[src/rtl/gate_share_sched_pkg.sv]
// Shared types for gate_share_sched: FSM states, gate opcodes, counter width.
// Latency: n/a (types only). Backpressure: n/a.
// Optional opcode select is enabled in the top by GATE_OP_SEL_EN.
package gate_share_pkg;

    typedef enum logic [1:0] {
        IDLE = 2'd0,
        EXEC = 2'd1,
        RESP = 2'd2
    } state_t;

    typedef enum logic [1:0] {
        GATE_AND  = 2'b00,
        GATE_OR   = 2'b01,
        GATE_XOR  = 2'b10,
        GATE_NAND = 2'b11
    } gate_op_t;

    localparam int OPCNT_W = 8;

    function automatic logic gate_eval(input gate_op_t op, input logic a, input logic b);
        logic r;
        case (op)
            GATE_AND: r = a & b;
            GATE_OR:  r = a | b;
            GATE_XOR: r = a ^ b;
            default:  r = ~(a & b);
        endcase
        return r;
    endfunction

endpackage

[src/rtl/gate_share_sched_rr_pick.sv]
// Round-robin first-set-bit finder: lowest request index at/after ptr, wrapping.
// Latency: combinational. Backpressure: none.
// Out-of-range pointer encodings are treated as 0.
module rr_pick #(
    parameter int N_REQ = 4,
    parameter int PTR_W = $clog2(N_REQ)
) (
    input  logic [N_REQ-1:0] req_i,
    input  logic [PTR_W-1:0] ptr_i,
    output logic             any_o,
    output logic [N_REQ-1:0] oh_o,
    output logic [PTR_W-1:0] idx_o
);

    int               base;
    logic [PTR_W-1:0] cand;

    always_comb begin
        any_o = 1'b0;
        oh_o  = '0;
        idx_o = '0;
        cand  = '0;
        base  = (int'(ptr_i) < N_REQ) ? int'(ptr_i) : 0;
        for (int i = 0; i < N_REQ; i++) begin
            cand = PTR_W'((base + i) % N_REQ);
            if (!any_o && req_i[cand]) begin
                any_o       = 1'b1;
                idx_o       = cand;
                oh_o[cand]  = 1'b1;
            end
        end
    end

endmodule

[src/rtl/gate_share_sched.sv]
// Round-robin scheduler sharing one registered 2-input gate unit among N_REQ requesters.
// Latency: grant 1 cycle after arbitration, response 2 cycles after; min 3 cycles/op.
// Backpressure: response held until winner's rsp_ready_i; opcode select via GATE_OP_SEL_EN.
module gate_share_sched
    import gate_share_pkg::*;
#(
    parameter int N_REQ  = 4,
    parameter int DATA_W = 4
) (
    input  logic                    clk,
    input  logic                    rst,
    input  logic [N_REQ-1:0]        req_i,
    input  logic [N_REQ*DATA_W-1:0] a_i,
    input  logic [N_REQ*DATA_W-1:0] b_i,
`ifdef GATE_OP_SEL_EN
    input  logic [N_REQ*2-1:0]      op_i,
`endif
    output logic [N_REQ-1:0]        gnt_o,
    output logic [N_REQ-1:0]        rsp_valid_o,
    input  logic [N_REQ-1:0]        rsp_ready_i,
    output logic [DATA_W-1:0]       rsp_data_o,
    output logic                    busy_o,
    output logic [OPCNT_W-1:0]      op_count_o
);

    localparam int PTR_W = $clog2(N_REQ);

    state_t              state_q, state_d;
    logic [PTR_W-1:0]    ptr_q, ptr_d;
    logic [PTR_W-1:0]    win_q, win_d;
    logic [DATA_W-1:0]   a_q, a_d, b_q, b_d, res_q, res_d;
    logic [OPCNT_W-1:0]  cnt_q, cnt_d;
    logic [N_REQ-1:0]    win_oh;
    logic                pick_any;
    logic [N_REQ-1:0]    pick_oh;
    logic [PTR_W-1:0]    pick_idx;
    logic [DATA_W-1:0]   gate_res;
    gate_op_t            op_sel;

`ifdef GATE_OP_SEL_EN
    gate_op_t op_q, op_d;
    assign op_sel = op_q;
`else
    assign op_sel = GATE_AND;
`endif

    rr_pick #(.N_REQ(N_REQ), .PTR_W(PTR_W)) u_pick (
        .req_i (req_i),
        .ptr_i (ptr_q),
        .any_o (pick_any),
        .oh_o  (pick_oh),
        .idx_o (pick_idx)
    );

    assign win_oh      = N_REQ'(1) << win_q;
    assign gnt_o       = (state_q == EXEC) ? win_oh : '0;
    assign rsp_valid_o = (state_q == RESP) ? win_oh : '0;
    assign rsp_data_o  = res_q;
    assign busy_o      = (state_q != IDLE);
    assign op_count_o  = cnt_q;

    always_comb begin
        gate_res = '0;
        for (int k = 0; k < DATA_W; k++) begin
            gate_res[k] = gate_eval(op_sel, a_q[k], b_q[k]);
        end
    end

    always_comb begin
        state_d = state_q;
        ptr_d   = ptr_q;
        win_d   = win_q;
        a_d     = a_q;
        b_d     = b_q;
        res_d   = res_q;
        cnt_d   = cnt_q;
`ifdef GATE_OP_SEL_EN
        op_d    = op_q;
`endif
        case (state_q)
            IDLE: begin
                // Operands are captured only here; requesters are free to change them afterwards.
                if (pick_any) begin
                    win_d   = pick_idx;
                    a_d     = a_i[int'(pick_idx)*DATA_W +: DATA_W];
                    b_d     = b_i[int'(pick_idx)*DATA_W +: DATA_W];
`ifdef GATE_OP_SEL_EN
                    op_d    = gate_op_t'(op_i[int'(pick_idx)*2 +: 2]);
`endif
                    state_d = EXEC;
                end
            end
            EXEC: begin
                res_d   = gate_res;
                state_d = RESP;
            end
            RESP: begin
                if (rsp_ready_i[win_q]) begin
                    ptr_d   = (win_q == PTR_W'(N_REQ-1)) ? '0 : win_q + PTR_W'(1);
                    cnt_d   = cnt_q + OPCNT_W'(1);
                    state_d = IDLE;
                end
            end
            default: state_d = IDLE;
        endcase
    end

    always_ff @(posedge clk) begin
        if (rst) begin
            state_q <= IDLE;
            ptr_q   <= '0;
            win_q   <= '0;
            a_q     <= '0;
            b_q     <= '0;
            res_q   <= '0;
            cnt_q   <= '0;
`ifdef GATE_OP_SEL_EN
            op_q    <= GATE_AND;
`endif
        end else begin
            state_q <= state_d;
            ptr_q   <= ptr_d;
            win_q   <= win_d;
            a_q     <= a_d;
            b_q     <= b_d;
            res_q   <= res_d;
            cnt_q   <= cnt_d;
`ifdef GATE_OP_SEL_EN
            op_q    <= op_d;
`endif
        end
    end

endmodule

[config.mk]
export PLATFORM = ihp-sg13g2
export DESIGN_NAME = gate_share_sched
export DESIGN_NICKNAME = d
export VERILOG_FILES = /design/src/rtl/gate_share_sched_pkg.sv /design/src/rtl/gate_share_sched_rr_pick.sv /design/src/rtl/gate_share_sched.sv
export SDC_FILE = /design/constraint.sdc
export NUM_CORES = 1
export LEC_CHECK = 0
export ABC_AREA = 1
export BUFFER_PORTS_ARGS = -buffer_cell sg13g2_buf_1
export CORE_ASPECT_RATIO = 1.2
export CORE_UTILIZATION = 50
export CTS_BUF_LIST = sg13g2_buf_4 sg13g2_buf_8
export CTS_CLUSTER_DIAMETER = 40
export DETAILED_ROUTE_END_ITERATION = 8
export PLACE_DENSITY_LB_ADDON = 0.3
export SYNTH_ARGS = -nofsm -noshare
export SYNTH_HDL_FRONTEND = slang
export SYNTH_SLANG_ARGS = --single-unit
[constraint.sdc]
create_clock -name clk -period 4.1 [get_ports clk]
set_input_delay 0.205 -clock clk [delete_from_list [all_inputs] [get_ports clk]]
set_output_delay 0.205 -clock clk [all_outputs]
set_load 0.02 [all_outputs]
==> impl_metrics.ini, run 1 <==
[outcome]
status = completed

[cells_and_area]
syn_to_final_growth_pct = 19.64
antenna-diode-count = 0
finish.net_count = 410
finish.cell_count_without_fillers = 368
final_layout_size_suffix_gt1_share_pct = 4.891

[cts]
postCtsSetupBuffers = 0
tritoncts = built
cts.repair.resized = 0
root_buffer = buf_4
clock_tree.htree_level_count = 2
post_cts_hold_buffer_count = 0
clk_pin_slew_worst_paths_ns = 0.05
clockBufferDepth = 2
clkLatencyLatePin_ns = 0.19
cts_made_buffers = 5
tritoncts_num_sinks = 26

[setup_path]
cp_max_fo = 8
critPathLaunchType = flip-flop
arrival_ns = 1.93
cp.required_ns = 4.17
crit_type = reg2reg
worst-r2r-cell-count = 14
critPathCaptureType = flip-flop

[synth]
avg_cell_area_syn_sq_um = 12.24
ys_dominant_reg_cell = dfrbpq_1
synth.largest_area_cell = dfrbpq_1
syn-instance-count = 271
synth_top_area_share_pct = 38.40
netlist_area_sq_mm = 0.003317
synth_most_common_cell = nand2_1
synth_warnings = 1
leading_cell_types_by_total_area_after_synthesis = dfrbpq_1 38%, nand2_1 17%, nor2_1 8.3%
synth_cell_type_count = 25
postSynthRegisterBits = 26
synth_sequential_area_ratio_pct = 38.40
top_post_synthesis_cells_by_count = 78 x nand2_1, 38 x nor2_1, 27 x inv_1

[pwr]
total_power_uw = 637.7
power_switching_share_pct = 25.30
p_switching_uw = 161.3
share_seq_of_total_power_pct = 60.7
pwr_density_cell_mw_per_mm2 = 160.7
vdd_ir_drop_max_uv = 2651
power.leakage_nw = 163.5
combinationalPowerShare_pct = 23.7
cell_internal_pwr_uw = 476.2
clockPowerShare_pct = 15.6

[drt]
drt_first_pass_iters = 4
detail_route.vias_per_cell = 4.976
route.detailed.wl_per_inst_um = 17.28
wirelength_routed_mm = 6.358
detailroute.wirelength.metal4_um = 72
drtIter0Drc = 70
route.vias.total = 1831
metal2_length_mm = 3.559
drtAntennaViolNets = 0
metal3WireLength_mm = 2.726
drcViolationCount = 0

[placed_design]
place_congestion = 0.5245
dpl_worst_slack_ns = 2.271
dpl.hpwl_mm = 5.535
port_buffers = 62
place.detailed.instances = 361

[timing]
timing_worst_slew_pin_value_ns = 0.2846
clock.fmax_mhz = 537.4
fin_worst_hold_slack_ns = 0.1517
fin_crit_ns = 1.861
share_of_the_clock_period_used_by_the_worst_path_pct = 45.39
setup-violations-final = 0
fin_ws_ns = 2.239
rel_slew_slack_pct = 88.65
number_of_slew_limit_violations_in_the_final_report = 0
rsz0062_at_grt = false
final.setup_skew_ns = 0.001959
fin_setup_tns_ns = 0
finalHoldViolCount = 0
max_fanout_violation_count = 0

[grt]
initial_antenna_violation_count = 0
grt_first_pass_wirelength_mm = 10.43
pin_count_of_the_biggest_net_entering_global_routing = 9
grt_remaining_overflow = 0
first_global_vias = 1877
grtUsageTotal_pct = 6.593

[flow_run]
cap_violations = 0

[die]
ioPinCount = 63
tap-cell-count = 0
start_util_pct = 51.61
die_height_um = 124.2
std_cell_rows = 23
core_region_area_sq_mm = 0.006427
die_w_um = 109.4
die_outline_area_sq_mm = 0.01358

[min_path]
timing.hold.worst.class = in2reg
hold_path_depth = 2
cell families (layout without fill, tap and decap cells):
family / Yosys count / in the layout / synth area share, %
xor gates and xnor gates: 3 / 3 / 1.313
DFF: 26 / 26 / 38.40
other: 1 / 26 / 0.2188
AOI/OAI and AO/OA: 32 / 32 / 8.971
and+or+nand+nor: 173 / 173 / 42.12
buffers and inverters: 36 / 108 / 8.972
layout by cell type, fill, tap and decap left out, types with 2 or more instances in the layout:
cell       n
a21oi_1   13
and2_1     5
buf_1     72
buf_4      5
dfrbpq_1  26
inv_1     29
inv_2      2
nand2_1   78
nand2_2    4
nand2b_1   2
nand3_1   21
nor2_1    38
nor2_2     3
nor2b_1   10
nor3_1     8
nor3_2     3
o21ai_1   17
tiehi     26
xnor2_1    2
cell type report:
| class | instances | area, sq um |
|---|---|---|
| fillers | 381 | 2459 |
| flip-flops and latches | 26 | 1274 |
| clock inverters | 2 | 10.89 |
| inverters | 29 | 161.5 |
| clock buffers | 5 | 72.58 |
| repair buffers | 72 | 522.5 |
| tie cells | 26 | 188.7 |
| multi-input cells | 208 | 1738 |
worst max-delay path: stages, from the launching register on:
cell and delay (ns):
dfrbpq_1 0.23, buf_1 0.17, nand2_2 0.06, nand2_1 0.07, nor2_1 0.15, nor2_2 0.08
nand2_1 0.05, nand3_1 0.24, nand2_2 0.11, buf_1 0.14, buf_1 0.17, nand2_1 0.08
o21ai_1 0.05, nor2_1 0.06, nor3_2 0.09
per-layer routing:
layer,vias to the layer above,track usage (%),share of wire (%)
Metal3,15,10.08,43
Metal4,0,0,1.1
Metal2,774,17.26,56
Metal5,-,0,0
Metal1,1042,-,-
through the flow:
step                      area, sq um  utilization, %
after floorplan                  3498               -
after global placement           3885           60.45
after detailed placement         3885           60.45
after CTS                        3968           61.74
after global routing             3968           61.74
final                            3968           61.74
state kept, by name, summed over array words and instances, names as in the netlist:
name,flops
a_q,4
b_q,4
op_count_o,8
ptr_q,2
rsp_data_o,4
state_q,2
win_q,2
final timing paths:
| kind | start | end | slack (ns) |
|---|---|---|---|
| max reg2reg | ptr_q[0] | b_q[2] | 2.24 |
| min reg2reg | rsp_data_o[0] | rsp_data_o[0] | 0.31 |
| min | rst | ptr_q[1] | 0.15 |
| max | ptr_q[0] | b_q[2] | 2.24 |
power by group through the flow:
stage	combinational [mW]	sequential, mW	clock (mW)
finish	0.151	0.387	0.0996
global route	0.173	0.389	0.112
CTS	0.151	0.387	0.103
detailed placement	0.151	0.392	0
global placement	0.148	0.391	0
floorplan	0.121	0.390	0
Note: power is estimated with default switching activity, not from simulation.
==> run 2, diff against run 1 <==
- ABC_AREA: 1 -> 0
- clock period: 4.1 -> 1.85 ns (I/O delays scaled with it)
==> impl_metrics.ini, run 2 <==
[drt]
detail_route.vias_per_cell = 5.187
drtIter0Drc = 88
detailroute.wirelength.metal4_um = 73
route.vias.total = 1582
drcViolationCount = 0
metal2_length_mm = 3.492
metal3WireLength_mm = 2.363
route.detailed.wl_per_inst_um = 19.44
drt_first_pass_iters = 4
wirelength_routed_mm = 5.928
drtAntennaViolNets = 0

[setup_path]
worst-r2r-cell-count = 6
critical_path.slowest_cell = a221oi_1
cp.required_ns = 1.92
crit_end = b_q[3]
cp_num_cells = 6
most_frequent_cell_on_the_critical_path = a221oi_1
critPathLaunchType = flip-flop
crit_type = reg2reg
critPathTopFamily = compound AO/OA/AOI/OAI gates
arrival_ns = 1.50
timing.rr.end = b_q[3]
cp_max_fo = 8
worstPathBufferInverterCount = 2
regToRegStartpoint = ptr_q[1]
reg2reg_slack_ns = 0.42
crit_chain = inv_1 > a221oi_1 > buf_1 > nand3_1 > a221oi_1 > nand3b_1
crit_start = ptr_q[1]
worst_path_largest_cell_delay_ns = 0.35
critPathCaptureType = flip-flop

[timing]
finalHoldViolCount = 0
share_of_the_clock_period_used_by_the_worst_path_pct = 77.31
number_of_slew_limit_violations_in_the_final_report = 0
fin_worst_hold_slack_ns = 0.08163
setup-violations-final = 0
max_fanout_violation_count = 0
rel_slew_slack_pct = 77.55
rsz0062_at_grt = false
final.setup_skew_ns = 0.005852
fin_crit_ns = 1.430
fin_setup_tns_ns = 0
clock.fmax_mhz = 699.2
timing_worst_slew_pin_value_ns = 0.5630

[die]
start_util_pct = 51.69
std_cell_rows = 22
core_region_area_sq_mm = 0.005908
ioPinCount = 63
die_w_um = 106.3
die_height_um = 120.6
die_outline_area_sq_mm = 0.01283
tap-cell-count = 0

[cells_and_area]
mostFrequentLayoutCell = buf_1
nFillCells = 336
syn_to_final_growth_pct = 22.58
finish.net_count = 347
number_of_flip_flops_in_the_largest_register = 8
final_layout_size_suffix_gt1_share_pct = 2.295
antenna-diode-count = 0
most-common-layout-cells = 75 x buf_1, 26 x dfrbpq_1, 26 x tiehi, 20 x nand2_1
final_design_area_no_fill_sq_mm = 0.003743
finish.cell_count_without_fillers = 305

[pwr]
pwr_density_cell_mw_per_mm2 = 317.7
vdd_ir_drop_max_uv = 5355
power.leakage_nw = 144.6

[synth]
synth_cell_type_count = 29
synth.largest_area_cell = dfrbpq_1
post_synth_mux_area_share_pct = 1.248
avg_cell_area_syn_sq_um = 14.54
synth_warnings = 1
top_post_synthesis_cells_by_count = 26 x dfrbpq_1, 20 x nand2_1, 19 x nor2_1, 19 x o21ai_1
synth_most_common_cell = dfrbpq_1
largest_family_of_logic_cells_by_synthesized_area = simple AND/OR/NAND/NOR gates
ys_dominant_reg_cell = dfrbpq_1
post_synth_and_or_nand_nor_area_fraction_pct = 29.41
netlist_area_sq_mm = 0.003054
synth_compound_area_share_pct = 16.70
postSynthRegisterBits = 26
synth_sequential_area_ratio_pct = 41.71
leading_cell_types_by_total_area_after_synthesis = dfrbpq_1 42%, o21ai_1 5.6%, a221oi_1 5.2%
synth_top_area_share_pct = 41.71
syn-instance-count = 210
yosys.area_share.xor_xnor_pct = 3.803

[placed_design]
dpl.hpwl_mm = 5.080
place_area_sq_mm = 0.003660
port_buffers = 62
place.detailed.instances = 298
place_congestion = 0.5385

[cts]
clkLatencyLatePin_ns = 0.20
clock_tree.htree_level_count = 2
tritoncts = built
clk_pin_slew_worst_paths_ns = 0.05
cts.repair.resized = 0
cts_made_buffers = 5
clockBufferDepth = 2
post_cts_hold_buffer_count = 0
postCtsSetupBuffers = 0
tritoncts_num_sinks = 26
root_buffer = buf_4

[flow_run]
cap_violations = 0

[grt]
grt_first_pass_wirelength_mm = 9.280
grtUsageTotal_pct = 6.592
grt_remaining_overflow = 0
first_global_vias = 1597
pin_count_of_the_biggest_net_entering_global_routing = 9
initial_antenna_violation_count = 0

[outcome]
status = completed

[min_path]
timing.hold.worst.class = in2reg
worst_hold_startpoint = rst
==> run 2: worst min-delay path by stage <==
stage	depth (start not counted)	endpoint
floorplan	2	rsp_data_o[0]
global placement	2	rsp_data_o[1]
detailed placement	2	rsp_data_o[0]
CTS	2	rsp_data_o[1]
global route	2	rsp_data_o[1]
finish	2	rsp_data_o[1]
==> run 2: power by group <==
part | switching, mW | internal, mW
clock | 0.115 | 0.103
sequential | 0.0154 | 0.801
combinational | 0.0909 | 0.0631
==> run 2: metrics by stage <==
step	power (mW)	util, %	setup slack (ns)
after floorplan	0.9309	-	0.7423
after global placement	0.9769	61.95	0.5495
after detailed placement	0.9804	61.95	0.4197
after CTS	1.196	63.36	0.4200
after global routing	1.239	63.36	0.2863
final	1.189	63.36	0.4198
==> run 2: cell type report <==
cell class | instances | area (sq um) | share of cell area [%]
multi-input combinational | 155 | 1562 | 41.74
clock inverter | 2 | 10.89 | 0.2908
clock buffer | 5 | 72.58 | 1.939
timing repair buffer | 76 | 553.4 | 14.78
sequential | 26 | 1274 | 34.03
tie | 26 | 188.7 | 5.041
inverter | 15 | 81.65 | 2.181
==> run 2: kinds of logic (layout without fill, tap and decap cells) <==
logic type / after synthesis / in the layout
xor+xnor: 8 / 8
flops: 26 / 26
mux: 1 / 1
other cells: 1 / 26
compound gates: 49 / 49
simple gates: 97 / 97
buf+inv: 28 / 98
==> run 2: per-layer routing <==
metal / part of all wire, % / vias to the layer above / GRT usage [%]
Metal5: 0 / - / 0
Metal4: 1.2 / 0 / 0.1138
Metal3: 40 / 21 / 9.567
Metal2: 59 / 648 / 17.63
Metal1: - / 913 / -
==> run 3, diff against run 2 <==
- clock period: 1.85 -> 1.5 ns (I/O delays scaled with it)
==> impl_metrics.ini, run 3 (synthesized netlist as in run 2, its figures left out) <==
[cells_and_area]
syn_to_final_growth_pct = 23.47
finish.utilization_pct = 63.82
finish.net_count = 351
mostFrequentLayoutCell = buf_1
final_layout_size_suffix_gt1_share_pct = 1.942
number_of_flip_flops_in_the_largest_register = 8
antenna-diode-count = 0
most-common-layout-cells = 80 x buf_1, 26 x dfrbpq_1, 26 x tiehi, 20 x nand2_1

[flow_run]
cap_violations = 0

[timing]
finalHoldViolCount = 0
clock.fmax_mhz = 779.1
fin_crit_ns = 1.283
fin_worst_hold_slack_ns = 0.09393
final.setup_skew_ns = 0.007157
max_fanout_violation_count = 0
number_of_slew_limit_violations_in_the_final_report = 0
fin_setup_tns_ns = 0
setup-violations-final = 0
share_of_the_clock_period_used_by_the_worst_path_pct = 85.57
rsz0062_at_grt = false
rel_slew_slack_pct = 86.73
timing_worst_slew_pin_value_ns = 0.3327

[cts]
tritoncts_num_sinks = 26
clkLatencyLatePin_ns = 0.20
cts_made_buffers = 5
clock_tree.htree_level_count = 2
clk_pin_slew_worst_paths_ns = 0.05
root_buffer = buf_4
clockBufferDepth = 2
post_cts_hold_buffer_count = 0
postCtsSetupBuffers = 0
cts.repair.resized = 0
tritoncts = built

[die]
die_height_um = 120.6
die_outline_area_sq_mm = 0.01283
start_util_pct = 51.69
core_region_area_sq_mm = 0.005908
die_w_um = 106.3
tap-cell-count = 0
std_cell_rows = 22
ioPinCount = 63

[placed_design]
place_congestion = 0.5301
port_buffers = 62
dpl.hpwl_mm = 5.069

[setup_path]
arrival_ns = 1.36
critPathLaunchType = flip-flop
cp_max_fo = 8
crit_type = reg2reg
critPathCaptureType = flip-flop
cp.required_ns = 1.58

[grt]
grtUsageTotal_pct = 6.889
initial_antenna_violation_count = 0
grt_first_pass_wirelength_mm = 9.633
pin_count_of_the_biggest_net_entering_global_routing = 9
first_global_vias = 1634
grt_remaining_overflow = 0

[drt]
wirelength_routed_mm = 5.876
drt_first_pass_iters = 4
drtAntennaViolNets = 0
route.detailed.wl_per_inst_um = 19.02
drtIter0Drc = 79
detail_route.vias_per_cell = 5.207
drcViolationCount = 0
route.vias.total = 1609

[pwr]
vdd_ir_drop_max_uv = 3621
power.leakage_nw = 142.2
pwr_density_cell_mw_per_mm2 = 388.9

[min_path]
timing.hold.worst.class = in2reg

[outcome]
status = completed
-- run 3: cell types whose count changed in the layout (fill, tap and decap cells not counted) --
| cell | before | now |
|---|---|---|
| buf_2 | 1 | 0 |
| buf_1 | 75 | 80 |
-- run 3: power breakdown --
group | internal [mW] | switching (mW)
registers | 0.988 | 0.0179
clock network | 0.127 | 0.142
logic | 0.0790 | 0.111
-- run 3: worst max-delay path: stages (launching register included) --
cell and delay [ns]:
dfrbpq_1 0.26, inv_1 0.05, a221oi_1 0.13, buf_1 0.17
buf_1 0.19, nand3_1 0.11, a221oi_1 0.14, nand3b_1 0.10
-- run 3: path summary, 6_finish.rpt --
check / startpoint / to / slack, ns / cells past startpoint
setup / recovery: ptr_q[1] / a_q[3] / 0.22 / 7
hold / removal: rst / rsp_data_o[3] / 0.09 / 2
setup reg to reg: ptr_q[1] / a_q[3] / 0.22 / 7
hold reg to reg: rsp_data_o[3] / rsp_data_o[3] / 0.30 / 2
-- run 3: per-stage QoR --
stage / setup slack, ns / total power [mW] / cell area (sq um) / cells
3_3_place_gp: 0.3046 / 1.206 / 3687 / 302
2_1_floorplan: 0.3923 / 1.148 / 3235 / 235
3_5_place_dp: 0.2568 / 1.209 / 3687 / 302
5_1_grt: 0.1083 / 1.531 / 3770 / 309
4_1_cts: 0.2364 / 1.476 / 3770 / 309
6_report: 0.2165 / 1.466 / 3770 / 309
-- run 3: area by class of cell --
type                       count  area [sq um]
fill                         342          2137
timing repair buffer          80         580.6
clock inverter                 2         10.89
multi-input combinational    155          1562
clock buffer                   5         72.58
sequential                    26          1274
inverter                      15         81.65
tie                           26         188.7
-- run 3: routing by layer --
metal	routed length, um	GRT usage (%)
Metal2	3359	18.66
Metal3	2397	9.916
Metal4	112	0
Metal5	7	0
